===== src/rtl/hpu_palette_out_if.sv =====
// CPU palette write port: valid/ready handshake carrying entry index and colour.
// master drives valid/index/rgb and samples ready; slave returns ready.
interface hpu_palette_out_if #(
  parameter int RGB_W = 12
);
  logic             cpu_wr_valid;
  logic             cpu_wr_ready;
  logic [4:0]       cpu_wr_index;
  logic [RGB_W-1:0] cpu_wr_rgb;

  modport master (
    output cpu_wr_valid,
    output cpu_wr_index,
    output cpu_wr_rgb,
    input  cpu_wr_ready
  );

  modport slave (
    input  cpu_wr_valid,
    input  cpu_wr_index,
    input  cpu_wr_rgb,
    output cpu_wr_ready
  );
endinterface


===== src/rtl/hpu_palette_out.sv =====
// HPU output colour stage: 4x8 palette lookup to registered RGB, blanked outside
// the active area. Ports: clk, reset (async active-low), true_line/true_column
// raster position, hpu_pixel_in/hpu_pallet_in index, cpu (slave) palette write
// port, rgb_out/rgb_active registered colour and visibility flag.
module hpu_palette_out #(
  parameter int H_ACTIVE = 640,
  parameter int V_ACTIVE = 480,
  parameter int RGB_W    = 12
) (
  input  logic             clk,
  input  logic             reset,
  input  logic [9:0]       true_line,
  input  logic [9:0]       true_column,
  input  logic [2:0]       hpu_pixel_in,
  input  logic [1:0]       hpu_pallet_in,
  hpu_palette_out_if.slave cpu,
  output logic [RGB_W-1:0] rgb_out,
  output logic             rgb_active
);

  localparam logic [9:0] H_LIM = 10'(H_ACTIVE);
  localparam logic [9:0] V_LIM = 10'(V_ACTIVE);

  typedef enum logic {
    IDLE = 1'b0,
    HOLD = 1'b1
  } wr_state_t;

  wr_state_t        r_state;
  logic [4:0]       r_hold_idx;
  logic [RGB_W-1:0] r_hold_rgb;
  logic [RGB_W-1:0] r_pal [32];

  logic             w_active;
  logic             w_blank;
  logic [4:0]       w_rd_idx;
  logic             w_accept;

  assign w_active = (true_column < H_LIM)
                 && (true_line < V_LIM);
  assign w_blank  = !w_active;
  assign w_rd_idx = {hpu_pallet_in, hpu_pixel_in};

  // ready is a pure state decode, so no path from valid
  assign cpu.cpu_wr_ready = (r_state == IDLE);
  assign w_accept = cpu.cpu_wr_valid
                 && (r_state == IDLE);

  // Write FSM: latch in IDLE, commit to the palette on the first blank edge
  always_ff @(posedge clk or negedge reset) begin
    if (!reset) begin
      r_state    <= IDLE;
      r_hold_idx <= '0;
      r_hold_rgb <= '0;
      for (int i = 0; i < 32; i++) begin
        r_pal[i] <= '0;
      end
    end else begin
      unique case (r_state)
        IDLE: begin
          if (w_accept) begin
            r_hold_idx <= cpu.cpu_wr_index;
            r_hold_rgb <= cpu.cpu_wr_rgb;
            r_state    <= HOLD;
          end
        end
        HOLD: begin
          if (w_blank) begin
            r_pal[r_hold_idx] <= r_hold_rgb;
            r_state           <= IDLE;
          end
        end
        default: r_state <= IDLE;
      endcase
    end
  end

  // Lookup: one clock latency, forced to zero when blank
  always_ff @(posedge clk or negedge reset) begin
    if (!reset) begin
      rgb_out    <= '0;
      rgb_active <= 1'b0;
    end else begin
      rgb_out    <= w_active ? r_pal[w_rd_idx] : '0;
      rgb_active <= w_active;
    end
  end

endmodule


===== src/flat_wrapper.sv =====
// flat-port wrapper written by rule: the top's interface ports become plain ports
module hpu_palette_out_flat 
#(
  parameter int H_ACTIVE = 640,
  parameter int V_ACTIVE = 480,
  parameter int RGB_W    = 12
)
  (clk, reset, true_line, true_column, hpu_pixel_in, hpu_pallet_in, rgb_out, rgb_active, cpu_cpu_wr_valid, cpu_cpu_wr_index, cpu_cpu_wr_rgb, cpu_cpu_wr_ready);
  hpu_palette_out_if #(.RGB_W(RGB_W)) cpu_i ();
  input  logic clk;
  input  logic reset;
  input  logic [9:0] true_line;
  input  logic [9:0] true_column;
  input  logic [2:0] hpu_pixel_in;
  input  logic [1:0] hpu_pallet_in;
  output logic [RGB_W-1:0] rgb_out;
  output logic rgb_active;
  input wire logic [$bits(cpu_i.cpu_wr_valid)-1:0] cpu_cpu_wr_valid;
  input wire logic [$bits(cpu_i.cpu_wr_index)-1:0] cpu_cpu_wr_index;
  input wire logic [$bits(cpu_i.cpu_wr_rgb)-1:0] cpu_cpu_wr_rgb;
  output wire logic [$bits(cpu_i.cpu_wr_ready)-1:0] cpu_cpu_wr_ready;
  assign cpu_i.cpu_wr_valid = cpu_cpu_wr_valid;
  assign cpu_i.cpu_wr_index = cpu_cpu_wr_index;
  assign cpu_i.cpu_wr_rgb = cpu_cpu_wr_rgb;
  assign cpu_cpu_wr_ready = cpu_i.cpu_wr_ready;
  hpu_palette_out #(.H_ACTIVE(H_ACTIVE), .V_ACTIVE(V_ACTIVE), .RGB_W(RGB_W)) u_core (.clk(clk), .reset(reset), .true_line(true_line), .true_column(true_column), .hpu_pixel_in(hpu_pixel_in), .hpu_pallet_in(hpu_pallet_in), .cpu(cpu_i), .rgb_out(rgb_out), .rgb_active(rgb_active));
endmodule

===== config.mk =====
export PLATFORM = asap7
export DESIGN_NAME = hpu_palette_out_flat
export DESIGN_NICKNAME = d
export VERILOG_FILES = /design/src/rtl/hpu_palette_out_if.sv /design/src/rtl/hpu_palette_out.sv /design/src/flat_wrapper.sv
export SDC_FILE = /design/constraint.sdc
export NUM_CORES = 1
export LEC_CHECK = 0
export BUFFER_PORTS_ARGS = -buffer_cell BUFx2_ASAP7_75t_R
export CORE_MARGIN = 1
export CORE_UTILIZATION = 55
export CORNER = TC
export CTS_BUF_LIST = BUFx2_ASAP7_75t_R BUFx4_ASAP7_75t_R BUFx8_ASAP7_75t_R
export DETAILED_ROUTE_END_ITERATION = 6
export PLACE_DENSITY = 0.71
export SLEW_MARGIN = 10
export SYNTH_ARGS = -nofsm -noshare
export SYNTH_HDL_FRONTEND = slang
export SYNTH_SLANG_ARGS = --single-unit

===== constraint.sdc =====
# times in ps, capacitances in fF
create_clock -name clk -period 360 [get_ports clk]
set_input_delay 18 -clock clk [delete_from_list [all_inputs] [get_ports clk]]
set_output_delay 18 -clock clk [all_outputs]
set_load 10 [all_outputs]

==> flow_metrics.py, run 1 <==
metrics = {
    "sta": {
        "worst_pin_slew_ps": 190,
        "setup_tns_ps": 0,
        "setup_ws_ps": 17.3,
        "relSlewSlack_pct": 40.6,
        "final.period_utilization_pct": 95.2,
        "slew_viol_final": 0,
        "finalHoldViolCount": 0,
        "max_freq_ghz": 2.92,
        "rsz0062_at_grt": "no",
        "setup_violations": 0,
        "skew_ps": 6.33,
        "min_period_ps": 343,
    },
    "die": {
        "die_area_um2": 685,
        "start_util_pct": 55.4,
        "core_area_um2": 580,
        "die_height_um": 26.2,
        "rows": 89,
        "ios": 59,
        "fp.dieW_um": 26.2,
    },
    "detailed_routing": {
        "wirelength_mm": 7.58,
        "wire_per_inst_um": 2.64,
        "drc": 0,
        "drt-initial-drc-count": 618,
        "dr_total_vias": 22500,
        "final_antenna_net_count": 0,
        "routed_via_density": 7.82,
        "dr.pass1.iters": 4,
        "routed.top_layer": "M6",
        "dr_wl_m3_mm": 3.79,
        "wl_m4_mm": 1.07,
        "wl_m2_mm": 2.59,
    },
    "hold_path": {
        "holdCritPathClass": "input pin to async pin",
    },
    "power": {
        "p_int_w": 0.00349,
        "p_clk_share_pct": 24.4,
        "p_comb_share_pct": 26.6,
        "ir_worst_vdd_v": 0.00336,
        "switching_share_pct": 30.6,
        "switching_power_w": 0.00153,
        "power.total_w": 0.00502,
        "seqPwrFrac_pct": 49.0,
        "p_per_area_nw_per_um2": 13900,
        "p_leak_nw": 272,
    },
    "placement": {
        "globalplace.congestion": 0.581,
        "dpl_cell_area_um2": 341,
        "placed_cells": 2703,
        "dp_hpwl_mm": 4.87,
        "portBuffers": 46,
        "place_worst_setup_slack_ps": 30.2,
    },
    "logic_synthesis": {
        "syn_inst": 2187,
        "synth_cell_type_count": 26,
        "ys_async_sr_fraction_pct": 100,
        "avgSynthCellArea_um2": 0.147,
        "synth_ff_type": "DFFASRHQNx1",
        "yosys_warnings": 1,
        "synth_area_um2": 321,
        "synth-seq-area-share_pct": 49.0,
        "synth-seq-cells": 415,
    },
    "cts": {
        "numCtsBuffers": 50,
        "cts_htree_levels": 2,
        "clock-sinks": 415,
        "path_clk_slew_ps": 16,
        "root_buffer": "BUFx8",
        "cts.path.max_buffers": 3,
        "hold_buffers": 77,
        "cts_tree": "built",
        "post-cts-setup-buffer-count": 0,
        "clk_latency_ps": 90,
    },
    "finish": {
        "antennaDiodeCount": 0,
        "design_area_um2": 361,
        "final_nets": 2699,
        "drive_gt1_share_pct": 34.5,
        "area_growth_pct": 12.4,
        "final_cell_count_no_fill": 2874,
    },
    "setup_path": {
        "start_kind": "flip-flop",
        "crit_type": "flip-flop to flip-flop",
        "path_max_fanout": 12,
        "crit_arrival_ps": 420,
        "crit_required_ps": 438,
        "endpoint_kind": "flip-flop",
    },
    "run_status": {
        "outcome": "completed",
    },
    "global_routing": {
        "grt_pass1_vias": 19900,
        "grt_max_degree": 80,
        "grt-ovfl-total": 0,
        "track_usage_pct": 13.5,
        "grt_first_pass_wirelength_mm": 11.5,
    },
    "flow_run": {
        "drv_cap": 0,
    },
}
[per-stage QoR]
stage | hold WS [ps] | util (%)
CTS | 8.06 | 62.3
finish | 6.73 | 62.3
global route | 6.10 | 62.3
detailed placement | 37.1 | 58.8
global placement | 33.9 | 58.8
floorplan | -3.16 | -
[layout make-up]
type | count | area, um^2
Clock inverter | 9 | 0.525
Clock buffer | 85 | 13.7
Timing Repair Buffer | 193 | 16.4
Multi-Input combinational cell | 1424 | 143
Inverter | 155 | 6.85
Fill cell | 3000 | 219
Tap cell | 178 | 5.19
Sequential cell | 415 | 157
Tie cell | 415 | 18.2
[synth_stat cells (2+ instances only)]
| cell | number | share of area (%) |
|---|---|---|
| BUFx2 | 181 | 4.1 |
| AOI21x1 | 253 | 9.2 |
| AND2x2 | 264 | 7.2 |
| NAND2x1 | 314 | 8.5 |
| AND3x1 | 36 | 0.98 |
| AND5x2 | 4 | 0.36 |
| OR2x2 | 40 | 1.1 |
| AO222x2 | 12 | 0.65 |
| OAI21x1 | 37 | 1.3 |
| INVx1 | 154 | 2.1 |
| OR4x1 | 17 | 0.54 |
| OR5x1 | 9 | 0.33 |
| AO33x2 | 12 | 0.54 |
| AND4x1 | 13 | 0.41 |
| OR3x1 | 53 | 1.4 |
| AND5x1 | 2 | 0.073 |
| NOR2x1 | 23 | 0.63 |
| OA21x2 | 169 | 5.4 |
| BUFx3 | 9 | 0.25 |
| AO21x1 | 26 | 0.71 |
| OA211x2 | 139 | 5.0 |
| DFFASRHQNx1 | 415 | 49 |
| BUFx6f | 2 | 0.091 |
[final timing paths]
kind / startpoint / endpoint / slack, ps / cells after the start
setup / recovery: u_core.r_hold_idx[1]$_DFFE_PN0P_ / u_core.r_pal[349]$_DFFE_PN0P_ / 17 / 5
hold / removal: reset / u_core.r_pal[169]$_DFFE_PN0P_ / 7 / 5
setup reg to reg: u_core.r_hold_idx[1]$_DFFE_PN0P_ / u_core.r_pal[349]$_DFFE_PN0P_ / 17 / 5
hold reg to reg: u_core.r_pal[363]$_DFFE_PN0P_ / u_core.r_pal[363]$_DFFE_PN0P_ / 57 / 1
max in group asynchronous: reset / u_core.r_state$_DFF_PN0_ / 279 / 5
min in group clk: hpu_pallet_in[1] / u_core.rgb_out[2]$_DFF_PN0_ / 14 / 3
[cells in the final DEF (no fill, tap or decap), types with 12 or more instances in the layout]
| master | synthesis | layout |
|---|---|---|
| DFFASRHQNx1 | 415 | 415 |
| TIEHIx1 | 1 | 415 |
| NAND2x1 | 314 | 314 |
| AND2x2 | 264 | 264 |
| AOI21x1 | 253 | 253 |
| OA21x2 | 169 | 169 |
| INVx1 | 154 | 153 |
| OA211x2 | 139 | 139 |
| BUFx2 | 181 | 131 |
| BUFx8 | 0 | 77 |
| OR3x1 | 53 | 53 |
| BUFx3 | 9 | 53 |
| OR2x2 | 40 | 40 |
| OAI21x1 | 37 | 37 |
| AND3x1 | 36 | 36 |
| AO21x1 | 26 | 26 |
| NOR2x1 | 23 | 23 |
| OR4x1 | 17 | 17 |
| BUFx6f | 2 | 16 |
| AND4x1 | 13 | 13 |
| AO33x2 | 12 | 12 |
| AO222x2 | 12 | 12 |
[state kept, by name, indices dropped and copies added (netlist names)]
register,cells
u_core.r_hold_rgb,12
u_core.rgb_active,1
u_core.r_pal,384
u_core.r_state,1
u_core.rgb_out,12
u_core.r_hold_idx,5
[layer usage]
metal / up-vias / GRT usage [%]
M4: 104 / 3.28
M1: 7826 / -
M7: - / 0
M6: 0 / 0
M3: 1662 / 27.6
M2: 12900 / 33.5
M5: 2 / 1.95
[logic make-up after synthesis]
| logic type | count (synthesis) | share of synthesized area [%] |
|---|---|---|
| flops | 415 | 49.0 |
| other cells | 1 | 0.0136 |
| buf+inv | 347 | 6.57 |
| simple gates | 776 | 21.6 |
| compound gates | 648 | 22.8 |
[power groups by stage]
stage | sequential [W] | clock, W | combinational (W)
floorplan | 0.00245 | 0 | 0.00112
global placement | 0.00248 | 0 | 0.00127
detailed placement | 0.00249 | 0 | 0.00130
CTS | 0.00246 | 0.00123 | 0.00133
global route | 0.00249 | 0.00128 | 0.00140
finish | 0.00246 | 0.00123 | 0.00133
[critical path: stages (launching register included)]
cell and delay (ps):
DFFASRHQNx1 93, INVx1 52, AND4x1 56, AND4x1 76
AND2x2 39, AOI21x1 10
(Power assumes the default switching activity.)
==> inputs of run 2 (changes only) <==
- clock period: 360 -> 340 ps (I/O delays scaled with it)
==> run 2 against run 1 <==
  * Sequential power up 6%
  * Design area grew 0.12%
  * Maximum frequency is 9.9% higher
  * Sequential share of layout area is 0.051 points lower
  * Wire length decreased by 0.88%
  * Power is 4.1% higher
  * Die area stayed put
  * Sequential cell count is the same
  * Critical path depth is 1 lower
  * Non-clock buffer count up 18
  * Critical path type unchanged
  * Critical endpoint is now u_core.r_pal[92]$_DFFE_PN0P_
==> flow_metrics.py, run 2 (synthesis results as in run 1) <==
metrics = {
    "run_status": {
        "outcome": "completed",
    },
    "detailed_routing": {
        "dr.pass1.iters": 4,
        "routed_via_density": 7.79,
        "wire_per_inst_um": 2.60,
        "dr_total_vias": 22500,
        "drc": 0,
        "wirelength_mm": 7.51,
        "drt-initial-drc-count": 561,
        "final_antenna_net_count": 0,
    },
    "sta": {
        "min_period_ps": 312,
        "setup_violations": 0,
        "relSlewSlack_pct": 37.1,
        "worst_pin_slew_ps": 201,
        "finalHoldViolCount": 0,
        "slew_viol_final": 0,
        "rsz0062_at_grt": "no",
        "max_freq_ghz": 3.21,
        "setup_tns_ps": 0,
        "final.period_utilization_pct": 91.7,
        "skew_ps": 5.55,
    },
    "placement": {
        "globalplace.congestion": 0.583,
        "dp_hpwl_mm": 4.80,
        "portBuffers": 46,
    },
    "setup_path": {
        "crit_arrival_ps": 381,
        "crit_type": "flip-flop to flip-flop",
        "path_max_fanout": 24,
        "cp.buffers_inverters": 1,
        "cp_slowest_cell": "AND5x2",
        "start_kind": "flip-flop",
        "critPathTopFamily": "simple AND/OR/NAND/NOR gates",
        "max_stage_delay_ps": 86,
        "r2r-start": "u_core.r_state$_DFF_PN0_",
        "crit_required_ps": 409,
        "endpoint_kind": "flip-flop",
        "r2r-end": "u_core.r_pal[92]$_DFFE_PN0P_",
        "r2r_cells": 4,
        "crit_chain": "INVx1 > AND2x2 > AND5x2 > OA21x2",
        "rrSetupSlack_ps": 28,
        "cp_num_cells": 4,
    },
    "power": {
        "p_per_area_nw_per_um2": 14500,
        "seqPwrFrac_pct": 49.8,
        "ir_worst_vdd_v": 0.00432,
        "switching_share_pct": 30.9,
        "p_int_w": 0.00361,
        "switching_power_w": 0.00161,
        "p_clk_share_pct": 23.2,
        "p_leak_nw": 274,
        "p_comb_share_pct": 27.1,
    },
    "cts": {
        "clk_latency_ps": 90,
        "root_buffer": "BUFx8",
        "path_clk_slew_ps": 15,
        "numCtsBuffers": 52,
        "cts_tree": "built",
        "cts.path.max_buffers": 3,
        "cts_htree_levels": 2,
        "clock-sinks": 415,
    },
    "finish": {
        "final_cell_mix": "415 x DFFASRHQNx1, 415 x TIEHIx1, 314 x NAND2x1, 264 x AND2x2, 253 x AOI21x1",
        "regMostFlops": "u_core.r_pal",
        "largest_reg_flops": 384,
        "largestRegisters": "u_core.r_pal (384), u_core.r_hold_rgb (12), u_core.rgb_out (12)",
        "fin_util_pct": 62.3,
        "area_growth_pct": 12.5,
        "final_nets": 2719,
        "drive_gt1_share_pct": 34.9,
        "antennaDiodeCount": 0,
    },
    "global_routing": {
        "grt_first_pass_wirelength_mm": 11.4,
        "grt_max_degree": 95,
        "grt_pass1_vias": 19800,
        "track_usage_pct": 13.4,
        "grt-ovfl-total": 0,
    },
    "die": {
        "die_area_um2": 685,
        "start_util_pct": 55.4,
        "rows": 89,
        "die_height_um": 26.2,
        "core_area_um2": 580,
        "ios": 59,
        "fp.dieW_um": 26.2,
    },
    "hold_path": {
        "holdCritPathClass": "input pin to async pin",
    },
    "flow_run": {
        "drv_cap": 0,
    },
}
[run 2: cell types whose count changed in the layout (fill, tap and decap cells not counted), sizes merged]
cell	change
INV	-4
BUF	+21
[run 2: power groups by stage]
stage / logic [W] / registers (W) / clock network (W)
4_1_cts: 0.00141 / 0.00260 / 0.00121
3_3_place_gp: 0.00135 / 0.00262 / 0
6_report: 0.00141 / 0.00260 / 0.00121
3_5_place_dp: 0.00138 / 0.00263 / 0
5_1_grt: 0.00148 / 0.00263 / 0.00127
2_1_floorplan: 0.00118 / 0.00259 / 0
[run 2: metrics by stage]
| stage | hold WS (ps) | setup WS, ps | instance area, um^2 | std cells | total power, W |
|---|---|---|---|---|---|
| global placement | 40.7 | 40.3 | 343 | 2721 | 0.00397 |
| global route | 4.90 | 22.4 | 362 | 2891 | 0.00538 |
| detailed placement | 40.6 | 36.7 | 343 | 2721 | 0.00401 |
| finish | 2.38 | 28.1 | 362 | 2891 | 0.00523 |
| floorplan | -4.16 | 0.0866 | 340 | 2601 | 0.00377 |
| CTS | 6.55 | 33.9 | 362 | 2891 | 0.00522 |
[run 2: worst max-delay path by stage]
stage | start | to | slack [ps]
5_1_grt | u_core.r_state$_DFF_PN0_ | u_core.r_pal[348]$_DFFE_PN0P_ | 22
6_report | u_core.r_state$_DFF_PN0_ | u_core.r_pal[92]$_DFFE_PN0P_ | 28
3_5_place_dp | u_core.r_state$_DFF_PN0_ | u_core.r_pal[92]$_DFFE_PN0P_ | 37
3_3_place_gp | u_core.r_state$_DFF_PN0_ | u_core.r_pal[93]$_DFFE_PN0P_ | 40
4_1_cts | u_core.r_state$_DFF_PN0_ | u_core.r_pal[92]$_DFFE_PN0P_ | 34
2_1_floorplan | u_core.r_state$_DFF_PN0_ | u_core.r_pal[49]$_DFFE_PN0P_ | 0.09
[run 2: what timing repair did]
action | 4_1_cts | 5_1_grt
setup buffers | 0 | 0
hold buffers | 77 | 0
endpoints found under the hold margin | 106 | 0
[run 2: worst reg2reg max path, stage by stage, from the launching register on]
cell,delay [ps]
DFFASRHQNx1,85
INVx1,39
AND2x2,36
AND5x2,86
OA21x2,45
[run 2: cell type report]
cell class / instances / area (um^2)
fillers: 3033 / 218
clock buffers: 88 / 12.6
multi-input cells: 1424 / 143
flip-flops and latches: 415 / 157
well taps: 178 / 5.19
clock inverters: 5 / 0.365
repair buffers: 211 / 18.1
inverters: 155 / 6.85
tie cells: 415 / 18.2
[run 2: layer usage]
| metal | routed length (um) | share of wire [%] | GRT usage [%] | vias up |
|---|---|---|---|---|
| M5 | 130 | 1.7 | 2.01 | 0 |
| M3 | 3740 | 50 | 27.1 | 1673 |
| M2 | 2610 | 35 | 33.3 | 12900 |
| M6 | 0 | 0 | 0 | 0 |
| M4 | 1030 | 14 | 3.23 | 119 |
| M7 | 0 | 0 | 0 | - |
| M1 | - | - | - | 7863 |
==> inputs of run 3 (changes only) <==
- CORE_MARGIN: 1 -> 0.5
==> run 3 against run 2 <==
  * Clock-buffer cell count shrank 6
  * Largest power group unchanged
  * Die area fell by 7.5%
  * Cell count decreased by 0.48%
  * Non-clock buffer count fell by 5
  * Worst hold slack improved by 7.9 ps
  * First-iteration DRC count rose by 4.3%
  * Largest cell class unchanged
  * Sequential power about the same
  * Clock power hardly changed
  * Core utilization grew 0.094 points
  * Register-to-register slack better by 3 ps
  * Maximum frequency rose by 0.96%
  * Clock skew rose by 2.2 ps
==> flow_metrics.py, run 3 (synthesis results as in run 1) <==
metrics = {
    "sta": {
        "final.period_utilization_pct": 90.9,
        "min_period_ps": 309,
        "setup_violations": 0,
        "worst_pin_slew_ps": 235,
        "skew_ps": 7.73,
        "rsz0062_at_grt": "no",
        "max_freq_ghz": 3.24,
        "setup_tns_ps": 0,
        "slew_viol_final": 0,
        "relSlewSlack_pct": 26.7,
        "finalHoldViolCount": 0,
    },
    "die": {
        "die_area_um2": 634,
        "die_height_um": 25.2,
        "core_area_um2": 579,
        "ios": 59,
        "rows": 89,
        "fp.dieW_um": 25.2,
        "start_util_pct": 55.5,
    },
    "setup_path": {
        "r2r-start": "u_core.r_hold_idx[4]$_DFFE_PN0P_",
        "start_kind": "flip-flop",
        "path_max_fanout": 9,
        "critPathTopFamily": "simple AND/OR/NAND/NOR gates",
        "crit_arrival_ps": 378,
        "r2r-end": "u_core.r_pal[228]$_DFFE_PN0P_",
        "crit_type": "flip-flop to flip-flop",
        "crit_required_ps": 409,
        "cp_slowest_cell": "DFFASRHQNx1",
        "rrSetupSlack_ps": 31,
        "r2r_cells": 6,
        "crit_chain": "BUFx3 > AND2x2 > NAND2x1 > OR4x1 > BUFx6f > AOI21x1",
        "max_stage_delay_ps": 74,
        "cp.buffers_inverters": 2,
        "endpoint_kind": "flip-flop",
    },
    "detailed_routing": {
        "drc": 0,
        "wire_per_inst_um": 2.61,
        "wl_m2_mm": 2.62,
        "final_antenna_net_count": 0,
        "wirelength_mm": 7.51,
        "dr_total_vias": 22400,
        "dr.pass1.iters": 4,
        "dr_wl_m3_mm": 3.79,
        "routed_via_density": 7.80,
        "wl_m4_um": 981,
        "drt-initial-drc-count": 585,
    },
    "finish": {
        "largestRegisters": "u_core.r_pal (384), u_core.r_hold_rgb (12), u_core.rgb_out (12)",
        "num-fill-cells": 3033,
        "largest_reg_flops": 384,
        "regMostFlops": "u_core.r_pal",
        "final_nets": 2712,
        "area_growth_pct": 12.4,
        "antennaDiodeCount": 0,
        "drive_gt1_share_pct": 34.6,
        "final_cell_mix": "415 x DFFASRHQNx1, 415 x TIEHIx1, 314 x NAND2x1, 264 x AND2x2, 253 x AOI21x1",
    },
    "cts": {
        "clock-sinks": 415,
        "path_clk_slew_ps": 15,
        "root_buffer": "BUFx8",
        "cts_resized": 0,
        "cts_tree": "built",
        "clk_latency_ps": 90,
        "post-cts-setup-buffer-count": 0,
        "hold_buffers": 75,
        "numCtsBuffers": 50,
        "cts.path.max_buffers": 3,
        "cts_htree_levels": 2,
    },
    "placement": {
        "portBuffers": 46,
        "globalplace.congestion": 0.565,
        "dp_hpwl_mm": 4.80,
    },
    "power": {
        "p_per_area_nw_per_um2": 14400,
        "power.total_w": 0.00521,
        "ir_worst_vdd_v": 0.00346,
        "p_leak_nw": 275,
    },
    "global_routing": {
        "grt-ovfl-total": 0,
        "grt_max_degree": 107,
        "grt_first_pass_wirelength_mm": 11.3,
        "track_usage_pct": 14.2,
        "grt_pass1_vias": 19500,
    },
    "hold_path": {
        "holdCritPathClass": "input pin to flip-flop",
        "holdPathEnd": "u_core.r_state$_DFF_PN0_",
        "whs_path_depth": 5,
        "min_from": "true_line[9]",
    },
    "flow_run": {
        "drv_cap": 0,
    },
    "run_status": {
        "outcome": "completed",
    },
}
-- run 3: area by class of cell --
class	instances	area, um^2	share of cell area (%)
multi-input combinational	1424	143	39.6
timing repair buffer	206	18.2	5.04
tie	415	18.2	5.02
inverter	155	6.85	1.90
clock inverter	2	0.117	0.0323
tap	178	5.19	1.44
clock buffer	82	12.5	3.46
sequential	415	157	43.5
-- run 3: worst min-delay path, cell delays in order --
cell,delay [ps]
BUFx2,13
BUFx2,15
OR3x1,31
INVx4,13
AO21x1,21
-- run 3: metrics by stage --
stage | setup slack [ps] | instances | util, % | cell area, um^2 | hold slack [ps]
floorplan | 0.0866 | 2601 | - | 340 | -4.16
global placement | 38.3 | 2717 | 59.3 | 343 | 29.2
detailed placement | 34.5 | 2717 | 59.3 | 343 | 28.6
CTS | 35.9 | 2876 | 62.4 | 361 | 1.94
global route | 22.4 | 2877 | 62.4 | 361 | 2.94
finish | 31.1 | 2877 | 62.4 | 361 | 10.3
-- run 3: per-layer routing --
layer  track usage, %  share of wire, %  vias up
M1                  -                 -     7842
M2               35.7                35    12900
M3               28.9                50     1632
M4               3.46                13      105
M5               1.88               1.5        4
M6                  0             0.080        0
M7                  0                 0        -
-- run 3: worst max-delay path by stage --
stage,from,to,cells past startpoint
floorplan,u_core.r_state$_DFF_PN0_,u_core.r_pal[49]$_DFFE_PN0P_,7
global placement,true_line[5],u_core.r_pal[10]$_DFFE_PN0P_,7
detailed placement,u_core.r_hold_idx[4]$_DFFE_PN0P_,u_core.r_pal[228]$_DFFE_PN0P_,6
CTS,u_core.r_hold_idx[4]$_DFFE_PN0P_,u_core.r_pal[228]$_DFFE_PN0P_,6
global route,u_core.r_state$_DFF_PN0_,u_core.r_pal[72]$_DFFE_PN0P_,4
finish,u_core.r_hold_idx[4]$_DFFE_PN0P_,u_core.r_pal[228]$_DFFE_PN0P_,6
-- run 3: power by group --
| part | leakage [nW] | internal (W) | total, W | switching [W] |
|---|---|---|---|---|
| clock network | 16.6 | 0.000686 | 0.00119 | 0.000506 |
| logic | 181 | 0.000701 | 0.00141 | 0.000710 |
| registers | 77.1 | 0.00223 | 0.00261 | 0.000380 |
| total | 275 | 0.00361 | 0.00521 | 0.00160 |
